==> config.mk <==
export PLATFORM = asap7
export DESIGN_NAME = bingo_mark_ctrl
export DESIGN_NICKNAME = d
export VERILOG_FILES = /design/src/rtl/bingo_pkg.sv /design/src/rtl/bingo_line_eval.sv /design/src/rtl/bingo_mark_ctrl.sv
export SDC_FILE = /design/constraint.sdc
export NUM_CORES = 1
export LEC_CHECK = 0
export BUFFER_PORTS_ARGS = -buffer_cell BUFx2_ASAP7_75t_R
export CORE_MARGIN = 2.5
export CORE_UTILIZATION = 43
export CORNER = BC
export CTS_BUF_LIST = BUFx8_ASAP7_75t_R
export DETAILED_ROUTE_END_ITERATION = 10
export PLACE_DENSITY = 0.8
export SYNTH_ARGS = -nofsm -noshare
export SYNTH_HDL_FRONTEND = slang
export SYNTH_SLANG_ARGS = --single-unit
==> constraint.sdc <==
# times in ps, capacitances in fF
create_clock -name clk -period 390 [get_ports clk]
set_input_delay 39 -clock clk [delete_from_list [all_inputs] [get_ports clk]]
set_output_delay 39 -clock clk [all_outputs]
set_load 5 [all_outputs]
==> src/rtl/bingo_pkg.sv <==
// Shared constants, state encoding and helpers for the bingo board input path.
// Geometry assumes a 640x480 frame with a 5x5 board of 64 px cells.
package bingo_pkg;

    localparam int GRID      = 5;
    localparam int CELLS     = GRID * GRID;
    localparam int NUM_W     = 5;
    localparam int NUM_LINES = 2 * GRID + 2;

    localparam int WIN_X0_DEF     = 160;
    localparam int WIN_Y0_DEF     = 80;
    localparam int CELL_SHIFT_DEF = 6;
    localparam int WIN_LINES_DEF  = 5;

    localparam int ROW0 = 0;
    localparam int ROW1 = 1;
    localparam int ROW2 = 2;
    localparam int ROW3 = 3;
    localparam int ROW4 = 4;
    localparam int COL0 = 5;
    localparam int COL1 = 6;
    localparam int COL2 = 7;
    localparam int COL3 = 8;
    localparam int COL4 = 9;
    localparam int DIAG = 10;
    localparam int ANTI = 11;

    typedef enum logic [2:0] {IDLE, HIT, SCAN, MARK, EVAL} state_t;
    typedef enum logic {SRC_LOCAL, SRC_REMOTE} src_t;

    function automatic logic [NUM_W-1:0] cell_num(input logic [CELLS*NUM_W-1:0] map,
                                                   input logic [4:0] idx);
        return map[int'(idx) * NUM_W +: NUM_W];
    endfunction

endpackage

==> src/rtl/bingo_line_eval.sv <==
// Combinational line detector: which of the 12 rows/columns/diagonals are fully
// circled, plus how many there are.
module bingo_line_eval
    import bingo_pkg::*;
(
    input  logic [CELLS-1:0]     circle,
    output logic [NUM_LINES-1:0] line,
    output logic [3:0]           line_cnt
);

    always_comb begin
        // NOTE: every output gets a default first so no path leaves it unassigned (no latch).
        line     = '1;
        line_cnt = '0;
        for (int r = 0; r < GRID; r++) begin
            for (int c = 0; c < GRID; c++) begin
                line[ROW0 + r] = line[ROW0 + r] & circle[r * GRID + c];
                line[COL0 + c] = line[COL0 + c] & circle[r * GRID + c];
            end
            line[DIAG] = line[DIAG] & circle[r * GRID + r];
            line[ANTI] = line[ANTI] & circle[r * GRID + (GRID - 1 - r)];
        end
        for (int i = 0; i < NUM_LINES; i++) begin
            line_cnt = line_cnt + 4'(line[i]);
        end
    end

endmodule

==> src/rtl/bingo_mark_ctrl.sv <==
// Turns local pointer clicks and opponent-called numbers into board marks, and
// keeps the circle bitmap, completed-line flags and sticky bingo flag.
module bingo_mark_ctrl
    import bingo_pkg::*;
#(
    parameter int WIN_X0     = WIN_X0_DEF,
    parameter int WIN_Y0     = WIN_Y0_DEF,
    parameter int CELL_SHIFT = CELL_SHIFT_DEF,
    parameter int WIN_LINES  = WIN_LINES_DEF
) (
    input  logic                     clk,
    input  logic                     rst,
    input  logic [9:0]               ptr_x,
    input  logic [9:0]               ptr_y,
    input  logic                     ptr_valid,
    input  logic                     click,
    input  logic                     my_turn,
    input  logic [CELLS*NUM_W-1:0]   map,
    input  logic                     remote_valid,
    input  logic [NUM_W-1:0]         remote_num,
    output logic                     remote_ready,
    output logic [CELLS-1:0]         circle,
    output logic [NUM_LINES-1:0]     line,
    output logic [3:0]               line_cnt,
    output logic                     bingo,
    output logic                     pick_valid,
    output logic [NUM_W-1:0]         pick_num,
    output logic                     busy
);

    localparam logic [9:0] X_LO = 10'(WIN_X0);
    localparam logic [9:0] X_HI = 10'(WIN_X0 + (GRID << CELL_SHIFT));
    localparam logic [9:0] Y_LO = 10'(WIN_Y0);
    localparam logic [9:0] Y_HI = 10'(WIN_Y0 + (GRID << CELL_SHIFT));

    state_t             state, state_next;
    logic               click_d, click_edge;
    logic [9:0]         x_q, y_q;
    logic [NUM_W-1:0]   num_q;
    logic [4:0]         scan_idx, idx_q;
    src_t               src_q;

    logic [9:0]         dx, dy, bx, by;
    logic               in_win;
    logic [4:0]         hit_idx;
    logic [NUM_W-1:0]   scan_num;

    logic               latch_remote, latch_ptr, scan_step, mark_load;
    logic [4:0]         mark_idx;
    src_t               mark_src;

    logic [NUM_LINES-1:0] line_next;
    logic [3:0]           cnt_next;

    assign click_edge = click & ~click_d;

    // Subtraction stays at pointer width; out-of-window values wrap but are gated by in_win.
    assign dx       = x_q - X_LO;
    assign dy       = y_q - Y_LO;
    assign bx       = dx >> CELL_SHIFT;
    assign by       = dy >> CELL_SHIFT;
    assign hit_idx  = 5'(bx + 10'd5 * by);
    assign in_win   = (x_q >= X_LO) && (x_q < X_HI) && (y_q >= Y_LO) && (y_q < Y_HI);
    assign scan_num = cell_num(map, scan_idx);

    assign remote_ready = (state == IDLE);
    assign busy         = (state != IDLE);

    bingo_line_eval u_line_eval (
        .circle   (circle),
        .line     (line_next),
        .line_cnt (cnt_next)
    );

    always_ff @(posedge clk) begin
        // NOTE: registers use non-blocking assignments so every flop samples pre-edge values.
        if (rst) state <= IDLE;
        else     state <= state_next;
    end

    always_comb begin
        state_next   = state;
        latch_remote = 1'b0;
        latch_ptr    = 1'b0;
        scan_step    = 1'b0;
        mark_load    = 1'b0;
        mark_idx     = idx_q;
        mark_src     = src_q;
        unique case (state)
            IDLE: begin
                if (remote_valid) begin
                    latch_remote = 1'b1;
                    state_next   = SCAN;
                end else if (click_edge && ptr_valid && my_turn) begin
                    latch_ptr  = 1'b1;
                    state_next = HIT;
                end
            end
            HIT: begin
                if (!in_win || circle[hit_idx]) begin
                    state_next = IDLE;
                end else begin
                    mark_load  = 1'b1;
                    mark_idx   = hit_idx;
                    mark_src   = SRC_LOCAL;
                    state_next = MARK;
                end
            end
            SCAN: begin
                if (num_q == '0) begin
                    state_next = IDLE;
                end else if (scan_num == num_q) begin
                    mark_load  = 1'b1;
                    mark_idx   = scan_idx;
                    mark_src   = SRC_REMOTE;
                    state_next = MARK;
                end else if (scan_idx == 5'(CELLS - 1)) begin
                    state_next = IDLE;
                end else begin
                    scan_step = 1'b1;
                end
            end
            MARK:    state_next = EVAL;
            EVAL:    state_next = IDLE;
            default: state_next = IDLE;
        endcase
    end

    always_ff @(posedge clk) begin
        // NOTE: the 25-bit board is plain flops, so reset clears it along with the rest.
        if (rst) begin
            click_d    <= 1'b0;
            x_q        <= '0;
            y_q        <= '0;
            num_q      <= '0;
            scan_idx   <= '0;
            idx_q      <= '0;
            src_q      <= SRC_LOCAL;
            circle     <= '0;
            line       <= '0;
            line_cnt   <= '0;
            bingo      <= 1'b0;
            pick_valid <= 1'b0;
            pick_num   <= '0;
        end else begin
            click_d    <= click;
            pick_valid <= 1'b0;
            if (latch_remote) begin
                num_q    <= remote_num;
                scan_idx <= '0;
            end
            if (latch_ptr) begin
                x_q <= ptr_x;
                y_q <= ptr_y;
            end
            if (scan_step) scan_idx <= scan_idx + 5'd1;
            if (mark_load) begin
                idx_q <= mark_idx;
                src_q <= mark_src;
            end
            if (state == MARK) begin
                circle[idx_q] <= 1'b1;
                if (src_q == SRC_LOCAL && !circle[idx_q]) begin
                    pick_valid <= 1'b1;
                    pick_num   <= cell_num(map, idx_q);
                end
            end
            if (state == EVAL) begin
                line     <= line_next;
                line_cnt <= cnt_next;
                if (cnt_next >= 4'(WIN_LINES)) bingo <= 1'b1;
            end
        end
    end

endmodule

==> flow_metrics.py, run 1 <==
metrics = {
    "outcome": {
        "status": "finished, violations left",
        "violations": "setup timing",
    },
    "power_and_ir_drop": {
        "power_uw": 864,
        "peakVddDrop_mv": 4.58,
        "power.leakage_uw": 0.0965,
        "powerDensity_mw_per_mm2": 6460,
    },
    "worst_setup_path": {
        "critical_path_class": "flip-flop to flip-flop",
        "crit_slowest_cell": "DFFHQNx1",
        "cp_max_fo": 3,
        "crit_top_cell": "FAx1",
        "path_buf_inv": 6,
        "slowest_delay_ps": 42,
        "crit_path_cell_trace": "OR5x1 -> INVx2 -> FAx1 -> INVx1 -> FAx1 -> INVx1 -> FAx1 -> INVx1 -> FAx1 -> BUFx3 -> NOR2x2 -> FAx1 -> FAx1 -> INVx1 -> AOI21x1 -> OA21x2 -> OA21x2",
        "required_ps": 423,
        "cp.arrival_ps": 452,
        "endpoint_kind": "flip-flop",
        "critPathLaunchType": "flip-flop",
        "worstReg2RegStart": "circle[2]",
        "critPathTopFamily": "adder cells",
        "crit_start": "circle[2]",
    },
    "routing": {
        "drt_pass1_iterations": 4,
        "drc": 0,
        "dr_wl_m4_um": 707,
        "route.m3.wl_um": 1510,
        "via_per_inst": 7.63,
        "wl_um": 3520,
        "via_count": 10400,
        "dr.first_iter.drc_count": 333,
        "drt-m2-wl_um": 1110,
        "ant_nets": 0,
        "wl_per_cell_um": 2.57,
    },
    "finish": {
        "syn2layout_area_growth_pct": 17.9,
        "register_area_um2": 23.1,
        "layout_common_cells": "196 x BUFx2, 166 x NAND2x1, 164 x OA211x2",
        "final_nets": 1411,
        "stdcell_area_um2": 134,
        "drive_above_1_share_pct": 46.2,
        "multiInputGateArea_um2": 77.1,
        "final_common_cell": "BUFx2",
        "fillers": 1390,
        "antenna_cells": 0,
    },
    "place": {
        "placed_area_um2": 131,
        "finalWeightedCongestion": 0.605,
        "io_buffers": 196,
        "dpl_worst_slack_ps": -46.2,
        "dp_hpwl_um": 2870,
    },
    "timing": {
        "fin_skew_ps": 2.96,
        "finalCritPeriodShare_pct": 107,
        "hold_viol_final": 0,
        "maxSlewViolCount": 0,
        "rsz0062_at_grt": "yes",
        "min_period_ps": 418,
        "fmax_mhz": 2390,
        "setup_viol": 2,
        "setup_ws_ps": -28.3,
        "slew_headroom_pct": 24.9,
        "worst_pin_slew_ps": 240,
    },
    "die": {
        "initial_core_util_pct": 43.9,
        "std_cell_rows": 59,
        "pin_count": 206,
        "coreArea_um2": 258,
        "die_h_um": 21.2,
        "die_area_um2": 451,
        "fp.dieW_um": 21.2,
    },
    "synth": {
        "synth.avg_cell_area_um2": 0.109,
        "syn_area_um2": 113,
        "syn-num-nets": 1210,
        "ys_seq_area_share_pct": 20.3,
        "synth-main-ff-cell": "DFFHQNx1",
        "synth-seq-cells": 79,
        "ys_warn_count": 1,
        "ys_types": 42,
        "synthArstFlopShare_pct": 0,
        "syn_inst": 1043,
    },
    "cts": {
        "clkLatencyLatePin_ps": 42,
        "cts_tree": "done",
        "htreeDepth": 3,
        "root_buffer": "BUFx8",
        "cts_buffers": 9,
        "cts.clk_slew.worst_paths_ps": 13,
        "cts_sinks": 79,
        "clk_path_buf_depth": 2,
        "ctsHoldBuffers": 0,
    },
    "min_path": {
        "worstHoldStart": "click",
        "hp-class": "input port to flip-flop",
    },
    "global_routing": {
        "grt_pass1_vias": 9387,
        "grt_use_total_pct": 8.96,
        "grt_max_degree": 110,
        "overflow": 0,
        "grt_pass1_wl_um": 5200,
    },
    "job": {
        "max_cap_violations": 0,
    },
}
area by class of cell:
class	instances	share of cell area [%]
Multi-Input combinational cell	727	57.6
Sequential cell	79	17.3
Timing Repair Buffer	265	15.5
Inverter	162	5.36
Tap cell	118	2.57
Clock buffer	10	1.31
Clock inverter	6	0.327
metal layers:
layer | share of wire [%] | vias up | global-route usage (%)
M3 | 43 | 875 | 16.0
M5 | 5.4 | 4 | 3.19
M2 | 32 | 5430 | 18.6
M4 | 20 | 118 | 6.39
M6 | 0 | 0 | 0
M7 | 0 | - | 0
M1 | - | 4004 | -
power by group:
part / internal (uW) / leakage, uW / switching [uW]
registers: 316 / 0.0132 / 8.32
logic: 152 / 0.0815 / 146
clock network: 123 / 0.00182 / 118
total: 591 / 0.0965 / 273
synthesized netlist by cell type (all sizes together) (11+ instances only):
cell	number	area, um^2
OA211	164	19.1
OR2	20	1.75
INV	162	7.14
FA	11	2.25
BUF	75	6.31
AND2	27	2.36
OR4	15	1.55
NAND2	167	14.6
AOI211	17	2.97
DFFHQN	79	23.0
NOR2	47	4.11
OR3	57	4.99
OA21	44	4.49
OR5	13	1.52
AO21	51	4.51
stage by stage:
stage               hold slack, ps  std cells  setup TNS, ps  util [%]
finish                        12.1       1367          -50.8      51.8
floorplan                     39.1       1043          -81.7         -
global route                  10.5       1367           -123      51.8
CTS                           10.5       1365          -63.8      51.7
global placement              40.6       1344          -84.3      50.7
detailed placement            41.0       1344           -122      50.7
cell families after synthesis:
logic type	share of synthesized area, %
AO/OA/AOI/OAI	32.9
XOR/XNOR	2.26
adder cells (fa/ha/maj)	1.98
buffers and inverters	11.9
flip-flops	20.3
AND/OR/NAND/NOR	30.6
worst register-to-register path, stage by stage (launching register included):
cell and delay [ps]:
DFFHQNx1 42, OR5x1 40, INVx2 11, FAx1 37
INVx1 12, FAx1 36, INVx1 13, FAx1 34
INVx1 13, FAx1 30, BUFx3 19, NOR2x2 8
FAx1 24, FAx1 35, INVx1 15, AOI21x1 11
OA21x2 16, OA21x2 16
flip-flops by register name, indices dropped and copies added, names as in the netlist, 3 cells and up:
name      cells
circle       25
scan_idx      5
num_q         5
x_q           5
line         12
line_cnt      4
pick_num      5
y_q           6
idx_q         5
state         3
timing repair:
item / CTS / global route
setup buffers: 5 / 2
resized for setup: 1 / 3
setup endpoints to repair: 4 / 7
pin swaps: 9 / 14
worst paths after layout:
| check | to | cells past startpoint | slack, ps |
|---|---|---|---|
| setup reg to reg | bingo | 17 | -28 |
| setup / recovery | bingo | 17 | -28 |
| hold reg to reg | pick_num[3] | 1 | 41 |
| hold / removal | click_d | 2 | 12 |
Power figures use the tool's default switching activity.
==> run 2, diff against run 1 <==
- PLACE_DENSITY: 0.8 -> 0.76
==> run 2 against run 1 <==
Net effect: maximum frequency down 2.3%; largest cell class unchanged; register-to-register slack worse by 9.8 ps; worst setup slack worse by 9.8 ps; the flow still finishes with violations (setup timing); clock power up 3%; sequential share of layout area down 0.066 points; worst hold slack worse by 1.2 ps; flip-flop and latch count unchanged; final cell count up 0.44%; global-route usage about the same; non-clock buffer count up 6; core utilization up 0.20 points; total power up 0.76%.
==> flow_metrics.py, run 2 (synthesis gave the netlist of run 1 again) <==
metrics = {
    "outcome": {
        "status": "finished, violations left",
        "violations": "setup timing",
    },
    "routing": {
        "route.m3.wl_um": 1560,
        "via_per_inst": 7.61,
        "wl_per_cell_um": 2.58,
        "via_count": 10500,
        "ant_nets": 0,
        "dr.first_iter.drc_count": 418,
        "wl_um": 3540,
        "drc": 0,
        "dr_wl_m4_um": 638,
        "drt-m2-wl_um": 1180,
        "drt_pass1_iterations": 4,
    },
    "worst_setup_path": {
        "worstReg2RegStart": "circle[5]",
        "cp_max_fo": 4,
        "required_ps": 424,
        "crit_path_cell_trace": "OR5x1 -> INVx2 -> FAx1 -> INVx1 -> FAx1 -> INVx1 -> FAx1 -> INVx1 -> FAx1 -> BUFx3 -> NOR2x2 -> FAx1 -> FAx1 -> INVx1 -> AOI21x1 -> OA21x2 -> OA21x2",
        "critPathLaunchType": "flip-flop",
        "critical_path_class": "flip-flop to flip-flop",
        "crit_start": "circle[5]",
        "crit_top_cell": "FAx1",
        "crit_slowest_cell": "DFFHQNx1",
        "endpoint_kind": "flip-flop",
        "slowest_delay_ps": 45,
        "cp.arrival_ps": 462,
    },
    "die": {
        "initial_core_util_pct": 43.9,
        "die_h_um": 21.2,
        "std_cell_rows": 59,
        "pin_count": 206,
        "coreArea_um2": 258,
        "die_area_um2": 451,
        "fp.dieW_um": 21.2,
    },
    "place": {
        "dpl_worst_slack_ps": -50.8,
        "io_buffers": 196,
        "placed_area_um2": 131,
        "dp_hpwl_um": 2870,
        "finalWeightedCongestion": 0.612,
    },
    "job": {
        "max_cap_violations": 0,
    },
    "power_and_ir_drop": {
        "power.leakage_uw": 0.0965,
        "powerDensity_mw_per_mm2": 6490,
        "peakVddDrop_mv": 4.50,
    },
    "finish": {
        "final_nets": 1417,
        "antenna_cells": 0,
        "syn2layout_area_growth_pct": 18.4,
        "largestRegisters": "circle: 25 flops, line: 12 flops, y_q: 6 flops",
        "final_common_cell": "BUFx2",
        "largest_reg_flops": 25,
        "top_register": "circle",
        "layout_common_cells": "196 x BUFx2, 166 x NAND2x1, 164 x OA211x2",
        "drive_above_1_share_pct": 46.5,
        "fillers": 1371,
        "stdcell_area_um2": 134,
    },
    "cts": {
        "cts_sinks": 79,
        "cts.clk_slew.worst_paths_ps": 14,
        "htreeDepth": 3,
        "root_buffer": "BUFx8",
        "ctsHoldBuffers": 0,
        "cts_tree": "done",
        "clkLatencyLatePin_ps": 42,
        "clk_path_buf_depth": 2,
        "cts_buffers": 9,
    },
    "timing": {
        "maxSlewViolCount": 0,
        "min_period_ps": 428,
        "worst_pin_slew_ps": 232,
        "rsz0062_at_grt": "yes",
        "slew_headroom_pct": 27.5,
        "fmax_mhz": 2340,
        "tns_ps": -85.1,
        "fin_skew_ps": 2.59,
        "hold_viol_final": 0,
        "setup_viol": 4,
        "finalCritPeriodShare_pct": 110,
        "setup_ws_ps": -38.1,
    },
    "min_path": {
        "worstHoldStart": "click",
        "hp-class": "input port to flip-flop",
    },
    "global_routing": {
        "grt_pass1_wl_um": 5210,
        "grt_max_degree": 110,
        "overflow": 0,
        "grt_use_total_pct": 9.01,
        "grt_pass1_vias": 9340,
    },
}
==> run 2: changes by cell type in the layout (fill, tap and decap cells not counted) <==
| cell | delta |
|---|---|
| AND4x1 | +1 |
| AND4x2 | -1 |
| BUFx24 | -1 |
| BUFx3 | +6 |
| BUFx6f | +1 |
| CKINVDCx5p33 | +1 |
| INVx1 | -1 |
| INVx2 | -1 |
| INVx4 | +2 |
| INVx5 | -1 |
==> run 2: critical path: cells and delay by family, from the launching register on <==
family	cells	cell delay, ps
adder cells (fa/ha/maj)	6	196
buffers and inverters	6	85
AND/OR/NAND/NOR	2	48
flip-flops	1	45
AO/OA/AOI/OAI	3	43
==> run 2: final timing paths <==
| check | slack (ps) | end | depth (start not counted) |
|---|---|---|---|
| max | -38 | bingo | 17 |
| min | 11 | click_d | 2 |
| max reg2reg | -38 | bingo | 17 |
| min reg2reg | 41 | pick_num[1] | 1 |
==> run 2: where the power goes <==
part | internal, uW | switching (uW) | total [uW] | leakage (uW)
combinational | 152 | 146 | 298 | 0.0814
clock | 125 | 124 | 249 | 0.00191
sequential | 316 | 8.03 | 324 | 0.0132
total | 593 | 278 | 871 | 0.0965
==> run 2: what timing repair did <==
item                       CTS  global route
setup buffers                8             1
pin swaps                   12            10
resized for setup            2             1
setup endpoints to repair    4             5
==> run 2: area by class of cell <==
cell class                 instances  area (um^2)  share of cell area, %
multi-input combinational        727         77.0                   57.4
sequential                        79         23.1                   17.2
timing repair buffer             271         21.0                   15.7
inverter                         162         7.17                   5.34
tap                              118         3.44                   2.56
clock buffer                      10         1.75                   1.30
clock inverter                     6        0.729                  0.543
==> run 2: layer usage <==
layer / global-route usage (%) / vias up / part of all wire (%)
M1: - / 4016 / -
M2: 18.9 / 5455 / 33
M3: 16.7 / 851 / 44
M4: 5.76 / 122 / 18
M5: 2.79 / 8 / 4.7
M6: 0 / 2 / 0
M7: 0 / - / 0.056
==> run 2: stage by stage <==
step | utilization (%) | power [uW] | hold slack [ps] | cells
floorplan | - | 564 | 39.1 | 1043
global placement | 50.8 | 627 | 40.6 | 1349
detailed placement | 50.8 | 629 | 40.2 | 1349
CTS | 52.0 | 870 | 9.77 | 1373
global route | 52.0 | 892 | 9.33 | 1373
finish | 52.0 | 871 | 10.9 | 1373
==> run 3, diff against run 2 <==
--- a/config.mk
+++ b/config.mk
@@ -8,9 +8,9 @@
 export BUFFER_PORTS_ARGS = -buffer_cell BUFx2_ASAP7_75t_R
 export CORE_MARGIN = 2.5
-export CORE_UTILIZATION = 43
+export CORE_UTILIZATION = 40
 export CORNER = BC
 export CTS_BUF_LIST = BUFx8_ASAP7_75t_R
 export DETAILED_ROUTE_END_ITERATION = 10
-export PLACE_DENSITY = 0.76
+export PLACE_DENSITY = 0.72
 export SYNTH_ARGS = -nofsm -noshare
 export SYNTH_HDL_FRONTEND = slang
==> constraint.sdc (replaced) <==
# times in ps, capacitances in fF
create_clock -name clk -period 390 [get_ports clk]
set_input_delay 39 -clock clk [delete_from_list [all_inputs] [get_ports clk]]
set_output_delay 39 -clock clk [all_outputs]
set_load 0.5 [all_outputs]
==> run 3 against run 2 <==
Net effect: the flow still finishes with violations (setup timing); final area shrank 0.72%; first-iteration DRC count shrank 19%; sequential power is essentially flat; register-to-register slack is essentially flat; clock skew grew 1.2 ps; worst setup slack gained 0.18 ps; final cell count shrank 0.51%; critical endpoint unchanged.
==> flow_metrics.py, run 3 (synthesis gave the netlist of run 1 again) <==
metrics = {
    "timing": {
        "hold_viol_final": 0,
        "worst_pin_slew_ps": 191,
        "fin_skew_ps": 3.77,
        "finalCritPeriodShare_pct": 110,
        "slew_headroom_pct": 40.3,
        "setup_viol": 4,
        "maxSlewViolCount": 0,
        "rsz0062_at_grt": "yes",
        "min_period_ps": 428,
        "setup_ws_ps": -37.9,
        "fmax_mhz": 2340,
    },
    "worst_setup_path": {
        "cp_max_fo": 3,
        "endpoint_kind": "flip-flop",
        "r2r_end": "bingo",
        "ff2ff_path_depth": 16,
        "required_ps": 424,
        "critPathLaunchType": "flip-flop",
        "worstReg2RegStart": "circle[0]",
        "r2r_slack_ps": -38,
        "critical_path_class": "flip-flop to flip-flop",
        "cp.arrival_ps": 462,
    },
    "finish": {
        "register_area_um2": 23.1,
        "largest_reg_flops": 25,
        "syn2layout_area_growth_pct": 17.5,
        "drive_above_1_share_pct": 45.8,
        "antenna_cells": 0,
        "largestRegisters": "circle: 25 flops, line: 12 flops, y_q: 6 flops",
        "fin_cells": 1366,
        "top_register": "circle",
        "final_core_util_pct": 48.2,
        "fillers": 1472,
        "stdcell_area_um2": 133,
        "final_nets": 1406,
        "multiInputGateArea_um2": 77.0,
        "final_common_cell": "BUFx2",
        "layout_common_cells": "196 x BUFx2, 166 x NAND2x1, 164 x OA211x2",
    },
    "power_and_ir_drop": {
        "seqPwrFrac_pct": 37.6,
        "p_sw_share_pct": 32.3,
        "power_frac_comb_pct": 34.2,
        "peakVddDrop_mv": 2.18,
        "power.leakage_uw": 0.0951,
        "pwr-share-clk_pct": 28.3,
        "powerDensity_mw_per_mm2": 6460,
        "netSwitchingPower_uw": 278,
        "intPower_uw": 582,
    },
    "die": {
        "initial_core_util_pct": 41.0,
        "die_h_um": 21.8,
        "std_cell_rows": 61,
        "coreArea_um2": 277,
        "fp.dieW_um": 21.8,
        "pin_count": 206,
        "die_area_um2": 477,
    },
    "cts": {
        "clk_path_buf_depth": 2,
        "cts_sinks": 79,
        "root_buffer": "BUFx8",
        "cts_buffers": 9,
        "clkLatencyLatePin_ps": 43,
        "htreeDepth": 3,
        "cts_tree": "done",
        "cts.clk_slew.worst_paths_ps": 15,
    },
    "place": {
        "dp_hpwl_um": 2900,
        "placed_area_um2": 131,
        "dpl_worst_slack_ps": -45.7,
        "placed_cells": 1346,
        "io_buffers": 196,
        "finalWeightedCongestion": 0.609,
    },
    "global_routing": {
        "grt_max_degree": 99,
        "overflow": 0,
        "grt_pass1_vias": 9185,
        "grt_use_total_pct": 8.64,
        "grt_pass1_wl_um": 5230,
    },
    "routing": {
        "wl_um": 3590,
        "ant_nets": 0,
        "drt_pass1_iterations": 4,
        "drc": 0,
        "dr.first_iter.drc_count": 339,
        "route.m3.wl_um": 1530,
        "wl_per_cell_um": 2.62,
        "via_count": 10500,
        "drt-m2-wl_um": 1240,
        "via_per_inst": 7.67,
        "dr_wl_m4_um": 654,
    },
    "job": {
        "max_cap_violations": 0,
    },
    "min_path": {
        "hp-class": "input port to flip-flop",
        "hold_depth": 2,
        "holdPathEnd": "click_d",
        "worstHoldStart": "click",
    },
    "outcome": {
        "status": "finished, violations left",
        "violations": "setup timing",
    },
}
## run 3: power groups by stage
| stage | sequential (uW) | clock, uW | combinational, uW |
|---|---|---|---|
| after global routing | 323 | 253 | 306 |
| after detailed placement | 333 | 0 | 291 |
| after CTS | 323 | 243 | 292 |
| after floorplan | 332 | 0 | 227 |
| after global placement | 333 | 0 | 290 |
| final | 323 | 243 | 294 |
## run 3: worst max-delay path by stage
stage / startpoint / to / slack (ps)
final: circle[0] / bingo / -38
after global routing: circle[0] / bingo / -55
after CTS: circle[0] / bingo / -40
after detailed placement: circle[4] / bingo / -46
after global placement: circle[4] / bingo / -35
after floorplan: circle[22] / bingo / -37
## run 3: layout make-up
class | count | area share (%)
Clock inverter | 7 | 0.591
Timing Repair Buffer | 260 | 15.1
Tap cell | 122 | 2.67
Inverter | 162 | 5.37
Sequential cell | 79 | 17.3
Multi-Input combinational cell | 727 | 57.8
Clock buffer | 9 | 1.18
## run 3: timing repair
action                     in CTS  in global routing
setup buffers                   4                  2
setup endpoints to repair       4                  7
pin swaps                      12                 12
gates resized for setup         0                  2
hold endpoints to repair        0                  0
hold buffers                    0                  0
## run 3: routing by layer
layer,vias to the layer above,GRT usage [%]
M2,5479,18.4
M5,4,2.77
M7,-,0
M4,125,5.76
M3,876,15.6
M6,0,0
M1,3994,-
## run 3: per-stage QoR
step	power (uW)	hold slack, ps	TNS [ps]
after floorplan	559	39.1	-81.6
after global placement	623	40.5	-81.7
after detailed placement	624	40.3	-122
after CTS	858	9.19	-88.1
after global routing	883	9.25	-154
final	860	11.1	-87.3
## run 3: critical path, cell delays in order (launching register included)
cell	delay [ps]
DFFHQNx1	41
OR5x1	40
INVx2	10
FAx1	35
INVx1	13
FAx1	36
INVx1	13
FAx1	35
INVx1	13
FAx1	44
NOR2x1	17
FAx1	25
FAx1	35
INVx1	15
AOI21x1	12
OA21x2	16
OA21x2	15
